===== src/rtl/day4_pkg.sv =====
// Day 4 shared definitions: grid size defaults, access threshold,
// FSM state encoding and the index-width helper.
package day4_pkg;

  localparam int COLS_DEF   = 136;
  localparam int ROWS_DEF   = 136;
  localparam int THRESH_DEF = 4;

  localparam logic [1:0] ST_RUN   = 2'd0;
  localparam logic [1:0] ST_FLUSH = 2'd1;
  localparam logic [1:0] ST_DRAIN = 2'd2;

  // Bits needed to hold the values 0 .. n-1.
  function automatic int idx_w(input int n);
    return (n <= 2) ? 1 : $clog2(n);
  endfunction

endpackage


===== src/rtl/day4_popcount8.sv =====
// Combinational popcount of 8 neighbour bits.
// Ports: bits[7:0] in, count[3:0] out (0..8).
module day4_popcount8 (
  input  logic [7:0] bits,
  output logic [3:0] count
);

  always_comb begin
    count = '0;
    for (int i = 0; i < 8; i++)
      count = count + {3'b000, bits[i]};
  end

endmodule


===== src/rtl/day4_neighbor_window.sv =====
// Streaming 3x3 neighbour window over a row-major roll grid.
// Ports: clk, rst; in_valid/in_ready/in_cell; out_valid/out_ready/out_count/out_access/out_last; busy.
module day4_neighbor_window
  import day4_pkg::*;
#(
  parameter int COLS   = COLS_DEF,
  parameter int ROWS   = ROWS_DEF,
  parameter int THRESH = THRESH_DEF
) (
  input  logic       clk,
  input  logic       rst,
  input  logic       in_valid,
  output logic       in_ready,
  input  logic       in_cell,
  output logic       out_valid,
  input  logic       out_ready,
  output logic [3:0] out_count,
  output logic       out_access,
  output logic       out_last,
  output logic       busy
);

  localparam int N   = ROWS * COLS;
  localparam int CHW = 2 * COLS + 3;
  localparam int IW  = idx_w(N + COLS + 1);
  localparam int CW  = idx_w(COLS);
  localparam int RW  = idx_w(ROWS);

  localparam logic [IW-1:0] I_EMIT   = IW'(COLS + 1);
  localparam logic [IW-1:0] I_LASTIN = IW'(N - 1);
  localparam logic [IW-1:0] I_LASTFL = IW'(N + COLS);
  localparam logic [CW-1:0] C_MAX    = CW'(COLS - 1);
  localparam logic [RW-1:0] R_MAX    = RW'(ROWS - 1);
  localparam logic [3:0]    TH       = 4'(THRESH);

  logic [1:0]     state;
  logic [IW-1:0]  idx;
  logic [CW-1:0]  ccol;
  logic [RW-1:0]  crow;
  logic [CHW-2:0] sr;
  logic [CHW-1:0] win;
  logic [7:0]     nb;
  logic [3:0]     cnt;
  logic           stall;
  logic           advance;
  logic           emit;
  logic           din;
  logic           done;
  logic           first_col;
  logic           last_col;
  logic           first_row;

  assign stall   = out_valid & ~out_ready;
  assign advance = ~stall &
                   ((state == ST_RUN & in_valid) |
                    state == ST_FLUSH);
  assign in_ready = ~rst & (state == ST_RUN) & ~stall;
  assign emit     = advance & (idx >= I_EMIT);
  assign din      = (state == ST_RUN) & in_cell;

  // Window as it will look after this shift: the
  // stored chain plus the incoming bit at tap 0.
  assign win = {sr, din};

  assign first_col = (ccol == '0);
  assign last_col  = (ccol == C_MAX);
  assign first_row = (crow == '0);

  // Stale chain contents (reset, wrap-around) only
  // ever reach masked taps.
  assign nb = {
    win[2*COLS+2] & ~first_row & ~first_col,
    win[2*COLS+1] & ~first_row,
    win[2*COLS]   & ~first_row & ~last_col,
    win[COLS+2]   & ~first_col,
    win[COLS]     & ~last_col,
    win[2]        & ~first_col,
    win[1],
    win[0]        & ~last_col
  };

  day4_popcount8 u_pop (
    .bits  (nb),
    .count (cnt)
  );

  assign done = (state == ST_DRAIN) & out_valid &
                out_ready & out_last;

  always_ff @(posedge clk) begin
    if (advance)
      sr <= win[CHW-2:0];
  end

  always_ff @(posedge clk) begin
    if (rst || done) begin
      state <= ST_RUN;
      idx   <= '0;
      ccol  <= '0;
      crow  <= '0;
      busy  <= 1'b0;
    end else begin
      if (advance) begin
        idx <= idx + 1'b1;
        if (state == ST_RUN)
          busy <= 1'b1;
        if (state == ST_RUN && idx == I_LASTIN)
          state <= ST_FLUSH;
        if (state == ST_FLUSH && idx == I_LASTFL)
          state <= ST_DRAIN;
      end
      if (emit) begin
        if (last_col) begin
          ccol <= '0;
          crow <= crow + 1'b1;
        end else begin
          ccol <= ccol + 1'b1;
        end
      end
    end
  end

  always_ff @(posedge clk) begin
    if (rst) begin
      out_valid  <= 1'b0;
      out_count  <= '0;
      out_access <= 1'b0;
      out_last   <= 1'b0;
    end else if (emit) begin
      out_valid  <= 1'b1;
      out_count  <= cnt;
      out_access <= win[COLS+1] & (cnt < TH);
      out_last   <= (crow == R_MAX) & last_col;
    end else if (out_ready) begin
      out_valid  <= 1'b0;
    end
  end

endmodule

===== config.mk =====
export PLATFORM = asap7
export DESIGN_NAME = day4_neighbor_window
export DESIGN_NICKNAME = d
export VERILOG_FILES = /design/src/rtl/day4_pkg.sv /design/src/rtl/day4_popcount8.sv /design/src/rtl/day4_neighbor_window.sv
export SDC_FILE = /design/constraint.sdc
export NUM_CORES = 1
export LEC_CHECK = 0
export ABC_AREA = 1
export BUFFER_PORTS_ARGS = -buffer_cell BUFx4_ASAP7_75t_R
export CORE_ASPECT_RATIO = 0.75
export CORE_MARGIN = 1
export CORE_UTILIZATION = 62
export CORNER = WC
export DETAILED_ROUTE_END_ITERATION = 16
export HOLD_SLACK_MARGIN = 3.0
export PLACE_DENSITY = 0.78
export SYNTH_ARGS = -nofsm -noshare
export SYNTH_HDL_FRONTEND = slang
export SYNTH_SLANG_ARGS = --single-unit

===== constraint.sdc =====
# times in ps, capacitances in fF
create_clock -name clk -period 850 [get_ports clk]
set_clock_uncertainty 5 [all_clocks]
set_input_delay 42.5 -clock clk [delete_from_list [all_inputs] [get_ports clk]]
set_output_delay 42.5 -clock clk [all_outputs]
set_load 10 [all_outputs]

==> out/qor.csv, run 1 <==
stage,metric,value,unit
yosys,synthXorXnorAreaFrac,0.451,%
grt,grt_max_degree,124,
die,start_util,62.6,%
worst_setup_path,end_kind,register,
cts,cts_tree,built,
cts,cts-resized-gates,0,
die,pin_count,14,
worst_setup_path,arrival,897,ps
timing,period_minus_slack,787,ps
yosys,synth_fa_ha_area_share,0.459,%
yosys,synth_comb_area_leader,compound AO/OA/AOI/OAI gates,
place,gp_congestion,0.531,
cts,clock_tree.buffer_depth,3,
yosys,ys_top_cells_by_area,"DFFHQNx1, OAI21x1, OR3x1",
yosys,synth_flop_cell,DFFHQNx1,
worst_setup_path,crit_path_start_kind,register,
place,dp_hpwl,1330,um
timing,slew_headroom,16.0,%
route,m3_wirelength,1080,um
cts,cts_max_level,2,
timing,finalCritPeriodShare,92.5,%
power,power_density,4480,mW/mm2
place,place_ws,63.2,ps
worst_setup_path,worst_ep_required_time,961,ps
place,portBuffers,13,
timing,setup_violations,0,
timing,finalHoldViolations,0,
timing,fmax,1270,MHz
route,drt-vias-per-instance,7.50,
timing,fin_tns_setup,0,ps
yosys,synthesis.area,178,um2
yosys,ys_ff_latch,315,
worst_setup_path,worst_path_dominant_cell_family,adder cells,
grt,grt.overflow.total,0,
cts,ctsRootBufferMaster,BUFx4,
worst_setup_path,path_buf_inv,2,
route,wl_m4,120,um
power,power_leakage,2260,nW
route,drt_iter0_markers,290,
grt,grt_pass1_vias,9401,
cts,numCtsBuffers,37,
worst_setup_path,slowest_stage,FAx1,
route,drtPass1Iterations,4,
yosys,synth-simple-area-share,20.9,%
yosys,synth_top_area_share,51.6,%
yosys,async_reset_ff_share,0,%
timing,rsz0062_at_grt,false,
yosys,synth_compound_area_share,21.1,%
yosys,ys_seq_area_share,51.6,%
finish,drive_above_1_share,12.1,%
yosys,synth_most_common_cell,DFFHQNx1,
timing,tightestPinTransition,269,ps
yosys,avgSynthCellArea,0.146,um2
yosys,synth_fp_nets,1224,
finish,syn_to_final_growth,4.62,%
worst_setup_path,crit_top_cell,FAx1,
yosys,ys_warn_count,1,
power,peakVddDrop,1.59,mV
grt,grt_usage,7.94,%
job,cap_violations,0,
grt,grt_pass1_wl,4040,um
timing,layout_setup_ws,63.5,ps
timing,drv_slew,0,
yosys,synth.distinct_cells,27,
route,drc_errors,0,
die,row_count,54,
route,top_layer_used,M5,
cts,cts_num_sinks,315,
die,die_h,16.7,um
finish,num_antenna_cells,0,
worst_setup_path,path_max_fanout,5,
cts,clk_pin_slew,23,ps
die,coreArea,284,um2
finish,final_nets,1201,
route,vias,9943,
yosys,synth_top_cell_by_area,DFFHQNx1,
route,ant_nets,0,
die,die_w,21.6,um
cts,clk_latency,140,ps
worst_setup_path,worstSetupPathType,register to register,
die,dieArea,359,um2
outcome,outcome,"finished, final reports clean",
worst_setup_path,max_stage_delay,111,ps
yosys,synth_commonest_cells,"DFFHQNx1, OAI21x1, OR3x1, BUFx2, INVx1",
route,wl_m2,1040,um
cts,cts_hold_buf,11,
worst_setup_path,crit_chain,NAND2x1 > NOR2x1 > INVx1 > AOI21x1 > XOR2x2 > FAx1 > FAx1 > INVx1 > FAx1 > FAx1 > XOR2x2 > OA21x2,
route,wirelength,2290,um
finish,fill_cells,1406,
yosys,synth_cells,1215,
cts,cts_setup_buffers,0,
hold_path,hp-class,primary input to register,
route,wl_per_cell,1.73,um
## worst reg2reg max path, stage by stage, from the launching register on
cell	delay [ps]
DFFHQNx1	105
NAND2x1	45
NOR2x1	37
INVx1	25
AOI21x1	31
XOR2x2	62
FAx1	92
FAx1	111
INVx1	31
FAx1	77
FAx1	49
XOR2x2	62
OA21x2	30
## placed cells by master (no fill, tap or decap), types with 4 or more instances in the layout
| master | count |
|---|---|
| AND2x2 | 14 |
| AND3x1 | 27 |
| AND4x1 | 4 |
| AND5x1 | 4 |
| AO21x1 | 23 |
| AOI21x1 | 13 |
| BUFx2 | 27 |
| BUFx4 | 18 |
| BUFx4f | 11 |
| BUFx8 | 34 |
| DFFHQNx1 | 315 |
| FAx1 | 4 |
| INVx1 | 56 |
| NAND2x1 | 34 |
| NAND3x1 | 5 |
| NOR2x1 | 38 |
| NOR2x2 | 5 |
| OA21x2 | 13 |
| OAI21x1 | 274 |
| OR3x1 | 269 |
| XOR2x2 | 4 |
## layer usage
metal / vias up / GRT usage (%)
M7: - / 0
M6: 0 / 0
M5: 0 / 1.96
M4: 64 / 2.27
M3: 233 / 14.6
M2: 5531 / 20.3
M1: 4115 / -
## kinds of logic after synthesis
kind of cell / Yosys count
compound gates: 327
xor+xnor: 5
fa+ha+maj: 4
buf+inv: 156
flops: 315
simple gates: 408
## registers in the layout, indices dropped and copies added (netlist names)
signal,count
busy,1
ccol,8
crow,8
idx,15
out_access,1
out_count,4
out_last,1
out_valid,1
sr,274
state,2
## area by class of cell
cell class	count	area, um2	area share (%)
clock buffer	63	8.82	4.74
clock inverter	1	0.0729	0.0392
inverter	58	2.57	1.38
multi-input combinational	744	76.2	41.0
sequential	315	91.9	49.4
tap	108	3.15	1.69
timing repair buffer	36	3.38	1.82
## final timing paths
kind                                       startpoint                        end  slack (ps)  cells past startpoint
worst max-delay path            state[1]$_SDFFE_PP0P_  out_count[2]$_SDFFE_PP0P_          63                     12
worst min-delay path                          in_cell            sr[0]$_DFFE_PP_          17                      5
worst max register to register  state[1]$_SDFFE_PP0P_  out_count[2]$_SDFFE_PP0P_          63                     12
worst min register to register       sr[35]$_DFFE_PP_           sr[35]$_DFFE_PP_          70                      1
## stage by stage
stage / area [um2] / std cells / total power [mW] / hold slack [ps] / util, %
6_report: 186 / 1325 / 0.834 / 16.9 / 65.5
2_1_floorplan: 178 / 1215 / 0.574 / 28.8 / -
3_5_place_dp: 176 / 1250 / 0.584 / 70.6 / 62.0
3_3_place_gp: 176 / 1250 / 0.581 / 69.9 / 62.0
4_1_cts: 186 / 1325 / 0.839 / 8.44 / 65.5
5_1_grt: 186 / 1325 / 0.860 / 8.25 / 65.5
## report_power, final
group | switching [mW] | internal (mW)
combinational | 0.0456 | 0.0476
clock | 0.115 | 0.147
sequential | 0.0387 | 0.438
Power figures use the tool's default switching activity.
==> run 2, diff against run 1 <==
RECOVER_POWER = 50   (was default)
==> out/qor.csv, run 2 (synthesis results as in run 1) <==
stage,metric,value,unit,change
outcome,outcome,"finished, violations left",,
outcome,violations,max-slew violations,,
grt,grt_pass1_wl,4040,um,unchanged
grt,grt.overflow.total,0,,unchanged
die,die_h,16.7,um,unchanged
route,wl_m2,1030,um,-1.4%
timing,finalHoldViolations,0,,unchanged
power,power_density,4490,mW/mm2,+0.31%
die,row_count,54,,unchanged
place,dp_hpwl,1330,um,unchanged
power,p_comb_share,11.3,%,about the same
cts,ctsRootBufferMaster,BUFx4,,
route,vias,9996,,+0.53%
worst_setup_path,worst_ep_required_time,960,ps,about the same
grt,grt_usage,7.94,%,unchanged
power,p_sw,0.199,mW,about the same
timing,period_minus_slack,787,ps,+0.269 ps
timing,slew_headroom,-37.2,%,-53 points
route,drt_iter0_markers,335,,+16%
cts,numCtsBuffers,37,,unchanged
finish,largest_register,sr,,
cts,cts_tree,built,,
place,gp_congestion,0.531,,unchanged
job,cap_violations,0,,unchanged
worst_setup_path,reg2regPathDepth,12,,unchanged
worst_setup_path,rr_endpoint,out_count[2]$_SDFFE_PP0P_,,
grt,grt_max_degree,124,,unchanged
worst_setup_path,end_kind,register,,
cts,clock_tree.buffer_depth,3,,unchanged
cts,clk_latency,140,ps,about the same
worst_setup_path,r2r_slack,63,ps,about the same
route,wl_per_cell,1.73,um,+0.17%
power,seq_power_share,57.3,%,about the same
finish,drive_above_1_share,11.8,%,-0.25 points
power,peakVddDrop,1.59,mV,about the same
finish,largest_reg_flops,274,,unchanged
timing,fmax,1270,MHz,about the same
die,pin_count,14,,unchanged
die,dieArea,359,um2,unchanged
route,drt-vias-per-instance,7.54,,+0.53%
power,clkPwrFrac,31.3,%,about the same
route,drtPass1Iterations,3,,-1
hold_path,hp-start,in_cell,,
worst_setup_path,crit_chain,NAND2x1 > NOR2x1 > INVx1 > AOI21x1 > XOR2x2 > FAx1 > FAx1 > INVx1 > FAx1 > FAx1 > XOR2x2 > OA21x2,,
die,start_util,62.6,%,unchanged
power,p_int,0.632,mW,about the same
cts,clk_pin_slew,23,ps,about the same
place,portBuffers,13,,unchanged
finish,final_nets,1201,,unchanged
route,wl_m4,132,um,+10%
grt,grt_pass1_vias,9401,,unchanged
die,die_w,21.6,um,unchanged
worst_setup_path,max_stage_delay,111,ps,about the same
finish,final_common_cell,DFFHQNx1,,
timing,drv_slew,163,,+163
finish,fill_cells,1414,,+0.57%
power,power_leakage,2240,nW,-0.89%
route,drc_errors,0,,unchanged
timing,setup_violations,0,,unchanged
timing,tightestPinTransition,439,ps,+170 ps
hold_path,hp-class,primary input to register,,
worst_setup_path,slowest_stage,FAx1,,
worst_setup_path,worstSetupPathType,register to register,,
finish,num_antenna_cells,0,,unchanged
worst_setup_path,crit_start,state[1]$_SDFFE_PP0P_,,
cts,cts_max_level,2,,unchanged
die,coreArea,284,um2,unchanged
worst_setup_path,crit_top_cell,FAx1,,
worst_setup_path,path_max_fanout,5,,unchanged
worst_setup_path,r2r_start,state[1]$_SDFFE_PP0P_,,
route,ant_nets,0,,unchanged
finish,syn_to_final_growth,4.29,%,
worst_setup_path,arrival,897,ps,about the same
route,m3_wirelength,1080,um,+0.65%
worst_setup_path,crit_path_start_kind,register,,
route,wirelength,2300,um,+0.17%
power,switching_share,23.9,%,about the same
timing,finalCritPeriodShare,92.6,%,about the same
timing,fin_tns_setup,0,ps,unchanged
finish,final_cell_mix,"DFFHQNx1, OAI21x1, OR3x1",,
finish,top_regs,"sr: 274 flops, idx: 15 flops",,
timing,rsz0062_at_grt,false,,
timing,whs,17.0,ps,+0.102 ps
worst_setup_path,crit_path_end,out_count[2]$_SDFFE_PP0P_,,
cts,cts_num_sinks,315,,unchanged
[run 2: layout make-up]
cell class                      instances  area, um2  share of cell area, %
Sequential cell                       315       91.9                   49.5
Multi-Input combinational cell        744       76.0                   41.0
Clock buffer                           63       8.82                   4.76
Tap cell                              108       3.15                   1.70
Timing Repair Buffer                   36       3.00                   1.62
Inverter                               58       2.55                   1.38
Clock inverter                          1     0.0729                 0.0393
[run 2: stage by stage]
stage / total power [mW] / worst slack (ps) / util, % / cells / cell area [um2]
2_1_floorplan: 0.574 / 99.1 / - / 1215 / 178
6_report: 0.833 / 63.2 / 65.3 / 1325 / 185
3_5_place_dp: 0.584 / 63.2 / 62.0 / 1250 / 176
4_1_cts: 0.839 / 58.5 / 65.5 / 1325 / 186
3_3_place_gp: 0.581 / 65.8 / 62.0 / 1250 / 176
5_1_grt: 0.860 / 23.4 / 65.3 / 1325 / 185
[run 2: routing by layer]
metal | GRT usage, % | part of all wire [%] | up-vias
M7 | 0 | 0 | -
M6 | 0 | 0 | 0
M5 | 1.96 | 2.3 | 0
M4 | 2.27 | 5.7 | 63
M3 | 14.6 | 47 | 273
M2 | 20.3 | 45 | 5544
M1 | - | - | 4116
[run 2: timing repair]
action / CTS / global route
hold endpoints to repair: 9 / 0
gates resized for setup: 0 / 0
hold buffers: 11 / 0
endpoints found under the setup margin: 0 / 0
setup buffers: 0 / 0
[run 2: critical path, delay by kind of cell (launching register included)]
family / cells / cell delay, ps
xor gates and xnor gates: 2 / 123
and+or+nand+nor: 2 / 82
adders and majority gates: 4 / 328
buffers and inverters: 2 / 56
AOI/OAI and AO/OA: 2 / 61
DFF: 1 / 105
[run 2: worst min path at each step]
stage	to	cells past startpoint
after global placement	sr[116]$_DFFE_PP_	1
after detailed placement	sr[233]$_DFFE_PP_	1
final	sr[0]$_DFFE_PP_	5
after floorplan	out_access$_SDFFE_PP0P_	1
after global routing	sr[0]$_DFFE_PP_	5
after CTS	sr[0]$_DFFE_PP_	5
[run 2: power by group through the flow]
stage | registers, mW | logic [mW] | clock network [mW]
6_report | 0.478 | 0.0945 | 0.261
5_1_grt | 0.482 | 0.100 | 0.278
4_1_cts | 0.478 | 0.0953 | 0.266
3_5_place_dp | 0.489 | 0.0944 | 0
3_3_place_gp | 0.488 | 0.0927 | 0
2_1_floorplan | 0.485 | 0.0895 | 0
==> run 3, diff against run 2 <==
ABC_AREA = default   (was 1)
CORE_MARGIN = 1.2   (was 1)
CORE_UTILIZATION = 64   (was 62)
CTS_BUF_LIST = BUFx4_ASAP7_75t_R BUFx8_ASAP7_75t_R   (was default)
PLACE_DENSITY = 0.8   (was 0.78)
==> out/qor.csv, run 3 <==
stage,metric,value,unit,change
timing,slew_headroom,-70.4,%,-33 points
worst_setup_path,slowest_stage,BUFx2,,
place,portBuffers,13,,unchanged
timing,tightestPinTransition,545,ps,+106 ps
route,wirelength,2050,um,-11%
yosys,synth_comb_area_leader,compound AO/OA/AOI/OAI gates,,
timing,drv_slew,327,,+100%
cts,numCtsBuffers,36,,-2.7%
route,wl_per_cell,1.62,um,-6.7%
job,cap_violations,0,,unchanged
die,pin_count,14,,unchanged
power,p_sw,0.133,mW,-33%
finish,final_common_cell,DFFHQNx1,,
finish,final_nets,1155,,-3.8%
cts,clk_latency,136,ps,-4 ps
worst_setup_path,worst_path_dominant_cell_family,buffers and inverters,,
cts,cts_num_sinks,315,,unchanged
yosys,synth_compound_area_share,22.0,%,+0.91 points
route,m3_wirelength,924,um,-15%
cts,clock_tree.buffer_depth,3,,unchanged
cts,clk_pin_slew,23,ps,about the same
grt,grt_max_degree,98,,-21%
grt,grt_pass1_vias,8674,,-7.7%
worst_setup_path,max_stage_delay,303,ps,+191 ps
place,dp.cells,1200,,-4.0%
finish,largest_reg_flops,274,,unchanged
grt,grt.overflow.total,0,,unchanged
yosys,synth_most_common_cell,DFFHQNx1,,
yosys,synth_commonest_cells,"DFFHQNx1, AND2x2, AOI21x1, BUFx2, INVx1",,
worst_setup_path,crit_top_cell,BUFx2,,
route,wl_m4,120,um,-9.1%
power,power_leakage,2490,nW,+11%
yosys,synth_flop_cell,DFFHQNx1,,
die,dieArea,358,um2,-0.34%
die,start_util,65.3,%,+2.7 points
finish,top_regs,"sr: 274 flops, idx: 15 flops",,
yosys,ys_top_cells_by_area,"DFFHQNx1, AOI21x1, AND2x2",,
power,p_int,0.525,mW,-17%
yosys,synth_cells,1152,,-5.2%
yosys,avgSynthCellArea,0.151,um2,+3.3%
cts,cts_tree,built,,
cts,ctsRootBufferMaster,BUFx4,,
finish,layout.cells.non_filler,1270,,-4.2%
worst_setup_path,crit_chain,BUFx2 > OAI21x1 > AO21x1 > BUFx2 > AOI21x1,,
yosys,synth-simple-area-share,20.1,%,-0.81 points
finish,largest_register,sr,,
place,gp_congestion,0.535,,+0.85%
yosys,synth_top_cell_by_area,DFFHQNx1,,
die,die_h,16.7,um,+0.14%
worst_setup_path,crit_path_start_kind,register,,
yosys,synth_fa_ha_area_share,0.469,%,+0.0094 points
die,row_count,52,,-3.7%
route,drtPass1Iterations,4,,+1
grt,grt_usage,7.38,%,-0.56 points
place,dp_hpwl,1270,um,-4.7%
power,switching_share,20.2,%,-3.7 points
route,drt-vias-per-instance,7.04,,-6.7%
timing,fmax,1270,MHz,about the same
finish,final_area,183,um2,-1.2%
worst_setup_path,worstSetupPathType,register to register,,
yosys,async_reset_ff_share,0,%,unchanged
yosys,ys_seq_area_share,52.7,%,+1.1 points
cts,cts_max_level,2,,unchanged
yosys,ys_warn_count,1,,unchanged
yosys,synthesis.area,174,um2,-2.0%
timing,finalCritPeriodShare,92.6,%,about the same
hold_path,hp-class,primary input to register,,
timing,setup_violations,0,,unchanged
worst_setup_path,path_buf_inv,2,,unchanged
timing,rsz0062_at_grt,false,,
die,die_w,21.5,um,-0.48%
finish,final_cell_mix,"DFFHQNx1, AND2x2, AOI21x1",,
power,peakVddDrop,1.09,mV,-32%
route,wl_m2,941,um,-8.3%
yosys,ys_ff_latch,315,,unchanged
grt,grt_pass1_wl,3780,um,-6.4%
finish,num_antenna_cells,0,,unchanged
place,place_area,174,um2,-1.4%
yosys,synth.distinct_cells,30,,+11%
outcome,outcome,"finished, violations left",,
power,clkPwrFrac,40.2,%,+8.9 points
worst_setup_path,worst_ep_required_time,959,ps,about the same
route,vias,8942,,-11%
worst_setup_path,end_kind,register,,
yosys,synthXorXnorAreaFrac,0.653,%,+0.20 points
timing,finalHoldViolations,0,,unchanged
worst_setup_path,path_max_fanout,69,,+64
power,seq_power_share,55.3,%,-2.0 points
finish,syn_to_final_growth,5.19,%,
route,drt_iter0_markers,277,,-17%
worst_setup_path,arrival,897,ps,about the same
finish,drive_above_1_share,35.8,%,+24 points
timing,fin_tns_setup,0,ps,unchanged
yosys,synth_top_area_share,52.7,%,+1.1 points
power,power_density,3610,mW/mm2,-20%
timing,period_minus_slack,787,ps,+0.657 ps
power,p_comb_share,4.5,%,-6.8 points
yosys,synth_fp_nets,1161,,-5.1%
outcome,violations,max-slew violations,,
route,drc_errors,0,,unchanged
route,ant_nets,0,,unchanged
die,coreArea,267,um2,-6.1%
==> run 3: layer usage <==
| metal | track usage (%) | vias up | share of wire (%) |
|---|---|---|---|
| M5 | 1.92 | 4 | 3.0 |
| M6 | 0 | 0 | 0.19 |
| M4 | 2.20 | 64 | 5.8 |
| M7 | 0 | - | 0 |
| M2 | 19.3 | 4846 | 46 |
| M1 | - | 3802 | - |
| M3 | 13.0 | 226 | 45 |
==> run 3: kinds of logic after synthesis <==
kind of cell / count (synthesis)
simple gates: 390
flops: 315
xor+xnor: 7
compound gates: 328
buf+inv: 108
fa+ha+maj: 4
==> run 3: what timing repair did <==
action / in CTS / in global routing
setup buffers: 0 / 1
endpoints found under the setup margin: 0 / 1
hold endpoints to repair: 10 / 0
resized for setup: 0 / 0
hold buffers: 11 / 0
==> run 3: tightest hold or removal path: cells and delay by family <==
| kind | cells | cell delay (ps) |
|---|---|---|
| AOI/OAI and AO/OA | 1 | 34 |
| and+or+nand+nor | 1 | 21 |
| buffers and inverters | 3 | 88 |
==> run 3: final cells by class <==
cell class / instances / area (um2)
repair buffers: 39 / 3.09
flip-flops and latches: 315 / 91.9
well taps: 104 / 3.03
multi-input cells: 729 / 75.2
clock buffers: 57 / 8.95
clock inverters: 1 / 0.0583
inverters: 25 / 1.09
fillers: 1291 / 83.6
==> run 3: final timing paths <==
kind | start | to | cells after the start | slack [ps]
worst min register to register | sr[186]$_DFFE_PP_ | sr[186]$_DFFE_PP_ | 1 | 71
worst max-delay path | state[1]$_SDFFE_PP0P_ | sr[103]$_DFFE_PP_ | 5 | 63
worst min-delay path | in_valid | busy$_SDFFE_PP0P_ | 5 | 25
worst max register to register | state[1]$_SDFFE_PP0P_ | sr[103]$_DFFE_PP_ | 5 | 63
==> run 3: stage by stage <==
stage	total power [mW]	util (%)	hold slack, ps	worst slack, ps
finish	0.661	68.7	24.8	62.5
global route	0.680	68.7	13.3	27.5
CTS	0.667	68.8	18.6	41.0
detailed placement	0.407	65.1	71.4	40.3
global placement	0.407	65.1	69.5	53.7
floorplan	0.406	-	30.5	8.07
==> run 3: power by group through the flow <==
stage          combinational (mW)  clock (mW)  sequential (mW)
2_1_floorplan              0.0288           0            0.377
3_3_place_gp               0.0292           0            0.378
3_5_place_dp               0.0295           0            0.378
4_1_cts                    0.0301       0.271            0.366
5_1_grt                    0.0314       0.283            0.366
6_report                   0.0295       0.266            0.366
